### src/rtl/freq_meter.sv
// freq_meter: measures the period of a slow asynchronous input in system
// clock cycles. Each completed period is reported on period_out together
// with a one-cycle valid strobe. A missing edge within MAX_PERIOD cycles
// produces a one-cycle timeout strobe, and the block then re-arms.
// Optional build macro FREQ_METER_LOCK_CHECK_EN enables the frequency-lock
// flag. When the macro is undefined, lock is tied to 0.
module freq_meter #(
  parameter int CNT_W           = 16,
  parameter int MAX_PERIOD      = 65535,
  parameter int EXPECTED_PERIOD = 1000,
  parameter int TOLERANCE       = 2,
  parameter int LOCK_COUNT      = 4
) (
  input  logic             clk,
  input  logic             rst_n,
  input  logic             en,
  input  logic             sig_in,
  output logic [CNT_W-1:0] period_out,
  output logic             valid,
  output logic             busy,
  output logic             timeout,
  output logic             lock
);

  typedef enum logic [1:0] {
    S_IDLE    = 2'd0,
    S_ARM     = 2'd1,
    S_MEASURE = 2'd2
  } state_t;

  localparam logic [CNT_W-1:0] MAX_P = CNT_W'(MAX_PERIOD);

  state_t           state_q, state_d;
  logic             sync1_q, sync2_q, sync3_q;
  logic [CNT_W-1:0] cnt_q, cnt_d;
  logic [CNT_W-1:0] period_q, period_d;
  logic             valid_q, valid_d;
  logic             timeout_q, timeout_d;
  logic             rise_s;
  logic [CNT_W-1:0] cnt_inc_s;

  // The counter stays below MAX_PERIOD, so cnt_q + 1 cannot overflow CNT_W.
  assign rise_s    = sync2_q & ~sync3_q;
  assign cnt_inc_s = cnt_q + {{(CNT_W-1){1'b0}}, 1'b1};

  // Two-flop synchronizer plus one history flop for rising-edge detection.
  always_ff @(posedge clk or negedge rst_n) begin
    if (!rst_n) begin
      sync1_q <= 1'b0;
      sync2_q <= 1'b0;
      sync3_q <= 1'b0;
    end else begin
      sync1_q <= sig_in;
      sync2_q <= sync1_q;
      sync3_q <= sync2_q;
    end
  end

  // Next-state logic: arm on en, measure between edges, time out on missing edges.
  always_comb begin
    state_d   = state_q;
    cnt_d     = cnt_q;
    period_d  = period_q;
    valid_d   = 1'b0;
    timeout_d = 1'b0;
    case (state_q)
      S_IDLE: begin
        cnt_d = {CNT_W{1'b0}};
        if (en) begin
          state_d = S_ARM;
        end else begin
          state_d = S_IDLE;
        end
      end
      S_ARM: begin
        // The first edge only starts the count; it never reports a period.
        cnt_d = {CNT_W{1'b0}};
        if (!en) begin
          state_d = S_IDLE;
        end else if (rise_s) begin
          state_d = S_MEASURE;
        end else begin
          state_d = S_ARM;
        end
      end
      S_MEASURE: begin
        if (!en) begin
          // en wins over a coincident edge: the partial period is dropped.
          state_d = S_IDLE;
          cnt_d   = {CNT_W{1'b0}};
        end else if (rise_s) begin
          // An edge wins over a coincident timeout, so period_out can equal MAX_PERIOD.
          period_d = cnt_inc_s;
          valid_d  = 1'b1;
          cnt_d    = {CNT_W{1'b0}};
        end else if (cnt_inc_s == MAX_P) begin
          timeout_d = 1'b1;
          state_d   = S_ARM;
          cnt_d     = {CNT_W{1'b0}};
        end else begin
          cnt_d = cnt_inc_s;
        end
      end
      default: begin
        state_d = S_IDLE;
        cnt_d   = {CNT_W{1'b0}};
      end
    endcase
  end

  // State, counter and the registered result/strobe outputs.
  always_ff @(posedge clk or negedge rst_n) begin
    if (!rst_n) begin
      state_q   <= S_IDLE;
      cnt_q     <= {CNT_W{1'b0}};
      period_q  <= {CNT_W{1'b0}};
      valid_q   <= 1'b0;
      timeout_q <= 1'b0;
    end else begin
      state_q   <= state_d;
      cnt_q     <= cnt_d;
      period_q  <= period_d;
      valid_q   <= valid_d;
      timeout_q <= timeout_d;
    end
  end

  assign period_out = period_q;
  assign valid      = valid_q;
  assign timeout    = timeout_q;
  assign busy       = (state_q != S_IDLE);

`ifdef FREQ_METER_LOCK_CHECK_EN
  localparam int LC_W = $clog2(LOCK_COUNT + 1);
  localparam logic [LC_W-1:0] LOCK_MAX = LC_W'(LOCK_COUNT);
  localparam int LO_P = EXPECTED_PERIOD - TOLERANCE;
  localparam int HI_P = EXPECTED_PERIOD + TOLERANCE;

  logic [LC_W-1:0] lock_cnt_q, lock_cnt_d;
  logic            lock_q, lock_d;
  logic            in_range_s;

  assign in_range_s = (int'(cnt_inc_s) >= LO_P) && (int'(cnt_inc_s) <= HI_P);

  // Lock counter: counts consecutive in-tolerance periods and saturates at LOCK_COUNT.
  always_comb begin
    lock_cnt_d = lock_cnt_q;
    lock_d     = lock_q;
    if (!en || timeout_d) begin
      lock_cnt_d = {LC_W{1'b0}};
      lock_d     = 1'b0;
    end else if (valid_d) begin
      if (in_range_s) begin
        if (lock_cnt_q != LOCK_MAX) begin
          lock_cnt_d = lock_cnt_q + {{(LC_W-1){1'b0}}, 1'b1};
        end else begin
          lock_cnt_d = lock_cnt_q;
        end
        lock_d = (lock_cnt_d == LOCK_MAX);
      end else begin
        lock_cnt_d = {LC_W{1'b0}};
        lock_d     = 1'b0;
      end
    end else begin
      lock_cnt_d = lock_cnt_q;
      lock_d     = lock_q;
    end
  end

  // Lock registers update in the same edge as valid.
  always_ff @(posedge clk or negedge rst_n) begin
    if (!rst_n) begin
      lock_cnt_q <= {LC_W{1'b0}};
      lock_q     <= 1'b0;
    end else begin
      lock_cnt_q <= lock_cnt_d;
      lock_q     <= lock_d;
    end
  end

  assign lock = lock_q;
`else
  localparam int unused_lock_cfg = EXPECTED_PERIOD + TOLERANCE + LOCK_COUNT;
  assign lock = 1'b0;
`endif

endmodule

### config.mk
export PLATFORM = ihp-sg13g2
export DESIGN_NAME = freq_meter
export DESIGN_NICKNAME = d
export VERILOG_FILES = /design/src/rtl/freq_meter.sv
export SDC_FILE = /design/constraint.sdc
export NUM_CORES = 1
export LEC_CHECK = 0
export BUFFER_PORTS_ARGS = -buffer_cell sg13g2_buf_2
export CAP_MARGIN = 20
export CORE_MARGIN = 30
export CORE_UTILIZATION = 55
export DETAILED_ROUTE_END_ITERATION = 10
export GPL_TIMING_DRIVEN = 0
export PLACE_DENSITY = 0.78
export SLEW_MARGIN = 20
export SYNTH_ARGS = -nofsm -noshare
export SYNTH_HDL_FRONTEND = slang
export SYNTH_SLANG_ARGS = --single-unit
### constraint.sdc
create_clock -name clk -period 3.1 [get_ports clk]
set_input_delay 0.93 -clock clk [delete_from_list [all_inputs] [get_ports clk]]
set_output_delay 0.93 -clock clk [all_outputs]
set_load 0.03 [all_outputs]
==> out/metrics.yaml <==
outcome:
  status: "completed"
grt:
  grt_pass1_wl_mm: 9.82
  grt_max_degree: 9
  grt_pass1_vias: 1514
  grt_antenna_before_repair: 0
  globalRoute.totalOverflow: 0
  grtUsageTotal_pct: 4.52
die:
  initial_utilization_pct: 57.9
  boundaryPins: 24
  die_y_um: 139
  die_area_mm2: 0.0193
  core-area_mm2: 0.00591
  taps: 0
  num_rows: 20
  die_w_um: 139
logic_synthesis:
  avgSynthCellArea_um2: 17.4
  synth-seq-cells: 39
  ys_types: 29
  netlist_area_mm2: 0.00343
  ys_warn_count: 1
  synthCells: 197
  syn-num-nets: 201
  seq_area_frac_synth_pct: 55.8
sta:
  worstMarginPinSlew_ns: 0.330
  hold_viol_final: 0
  min_period_ns: 2.16
  fin_worst_skew_ns: 0.00541
  max_freq_ghz: 0.463
  maxSlewHeadroom_pct: 86.8
  grt_setup_unrepaired: "no"
  tns_ns: 0
  setup_viol: 0
  min_period_over_period_pct: 69.6
  fanout_violations: 0
  drv_slew: 0
routing:
  dr.pass1.iters: 4
  vias_per_cell: 6.25
  drt_first_iter_violations: 62
  vias: 1506
  avgRoutedWirePerCell_um: 26.0
  antenna_left: 0
  drc: 0
  routed_wl_mm: 6.27
layout:
  seq_area_mm2: 0.00191
  multi_input_area_mm2: 0.00134
  drive_gt1_share_pct: 15.8
  area_growth_pct: 12.3
  antenna_cells: 0
  final_nets: 246
  fill_cells: 303
power_and_ir_drop:
  vdd_drop_max_v: 0.00143
  finalPower_uw: 930
  leakage_nw: 145
  cellPowerDensity_mw_per_mm2: 242
cts:
  cts.sink_count: 39
  clk_path_buf_depth: 2
  cts-root-buf: "buf_4"
  cts_tree: "built"
  post_cts.repair.setup_buffers: 0
  h-tree-depth: 3
  clk_pin_slew_ns: 0.04
  numCtsBuffers: 9
  clk_latency_ns: 0.22
  ctsHoldBuffers: 0
  ctsResizeCount: 0
placement:
  dp_hpwl_mm: 4.82
  portBuffers: 22
  place_congestion: 0.492
critical_path:
  critPathLaunchType: "input port"
  crit_slowest_cell: "buf_1"
  slowest_delay_ns: 0.22
  crit_path_end_kind: "flip-flop"
  cp_max_fo: 8
  path_cells: "buf_2 -> nand3b_1 -> buf_2 -> buf_1 -> or2_1 -> buf_1 -> buf_1 -> buf_1 -> buf_1 -> buf_1 -> o21ai_1"
  critical-path-top-delay-family: "buffers and inverters"
  path_buf_inv: 8
  crit_path_frequent_cell: "buf_1"
  critPathKind: "in2reg"
  crit_arrival_ns: 2.26
  worstPathRequired_ns: 3.20
worst_hold_path:
  hp-class: "reg2reg"
run:
  cap_violations: 0
-- registers in the layout, indices dropped and copies added, names as in the netlist --
signal      flops
sync2_q         1
timeout         1
sync3_q         1
cnt_q          16
valid           1
sync1_q         1
state_q         2
period_out     16
-- synth_stat cells (all sizes together) --
| master | number | area, µm² |
|---|---|---|
| xor2 | 5 | 72.6 |
| nor4 | 3 | 43.5 |
| and3 | 2 | 25.4 |
| nand4 | 9 | 98.0 |
| xnor2 | 7 | 102 |
| tielo | 1 | 7.26 |
| and2 | 2 | 18.1 |
| a21oi | 6 | 54.4 |
| nand2b | 4 | 36.3 |
| nand2 | 21 | 152 |
| a221oi | 2 | 29.0 |
| nor3 | 8 | 72.6 |
| nand3b | 3 | 38.1 |
| or4 | 5 | 72.6 |
| inv | 8 | 43.5 |
| nor2b | 2 | 18.1 |
| nand3 | 13 | 118 |
| a22oi | 1 | 10.8 |
| or2 | 3 | 27.2 |
| nor2 | 13 | 94.3 |
| or3 | 1 | 12.7 |
| a21o | 2 | 25.4 |
| dfrbpq | 39 | 1910 |
| o21ai | 24 | 218 |
| buf | 13 | 125 |
-- through the flow --
| stage | util (%) | setup WS (ns) | hold WS, ns | cells | instance area, µm² |
|---|---|---|---|---|---|
| after floorplan | - | 1.32 | 0.184 | 197 | 3430 |
| after global placement | 61.3 | 1.04 | 0.185 | 219 | 3630 |
| after detailed placement | 62.8 | 0.685 | 0.188 | 231 | 3710 |
| after CTS | 65.1 | 0.914 | 0.199 | 241 | 3850 |
| after global routing | 65.1 | 0.813 | 0.203 | 241 | 3850 |
| final | 65.1 | 0.942 | 0.197 | 241 | 3850 |
-- worst reg2reg max path, stage by stage, from the launching register on --
cell	delay, ns
dfrbpq_1	0.24
nand3b_1	0.10
buf_2	0.09
buf_1	0.16
or2_1	0.11
buf_1	0.08
buf_1	0.10
buf_1	0.19
buf_1	0.18
buf_1	0.22
o21ai_1	0.10
-- layer usage --
metal	up-vias	wire length [µm]	track usage, %
Metal5	-	0	0
Metal2	679	3520	11.7
Metal4	0	97	0
Metal3	25	2650	6.92
Metal1	802	-	-
-- cell families after synthesis --
kind of cell / Yosys count / share of synthesized area (%)
buffers and inverters: 21 / 4.93
AO/OA/AOI/OAI: 35 / 9.85
other: 1 / 0.212
AND/OR/NAND/NOR: 89 / 24.2
flip-flops: 39 / 55.8
XOR/XNOR: 12 / 5.08
-- final timing paths --
path / slack (ns) / endpoint / from / depth (start not counted)
max: 0.94 / period_out[3] / en / 11
min: 0.20 / sync2_q / sync1_q / 0
max reg2reg: 1.42 / period_out[3] / state_q[0] / 10
min reg2reg: 0.20 / sync2_q / sync1_q / 0
max in group asynchronous: 1.53 / cnt_q[2] / rst_n / 4
min in group asynchronous: 1.00 / timeout / rst_n / 2
-- final cells by class --
| class | instances | share of cell area (%) |
|---|---|---|
| multi-input combinational | 136 | 34.8 |
| inverter | 8 | 1.13 |
| clock buffer | 9 | 3.39 |
| clock inverter | 1 | 0.141 |
| buffer | 13 | 3.25 |
| sequential | 39 | 49.6 |
| tie | 1 | 0.189 |
| timing repair buffer | 34 | 7.45 |
-- layout by cell type, fill, tap and decap left out --
cell / instances
a21o_1: 2
a21oi_1: 6
a221oi_1: 2
a22oi_1: 1
and2_1: 2
and3_1: 2
buf_1: 19
buf_2: 26
buf_4: 10
buf_8: 1
dfrbpq_1: 39
inv_1: 9
nand2_1: 21
nand2b_1: 4
nand3_1: 13
nand3b_1: 3
nand4_1: 9
nor2_1: 13
nor2b_1: 2
nor3_1: 8
nor4_1: 2
nor4_2: 1
o21ai_1: 24
or2_1: 3
or3_1: 1
or4_1: 5
tielo: 1
xnor2_1: 7
xor2_1: 5
-- where the power goes --
group | internal (mW) | switching, mW
Clock | 0.107 | 0.109
Sequential | 0.685 | 0.00266
Combinational | 0.00807 | 0.0175
Total | 0.800 | 0.129
Power figures use the tool's default switching activity.
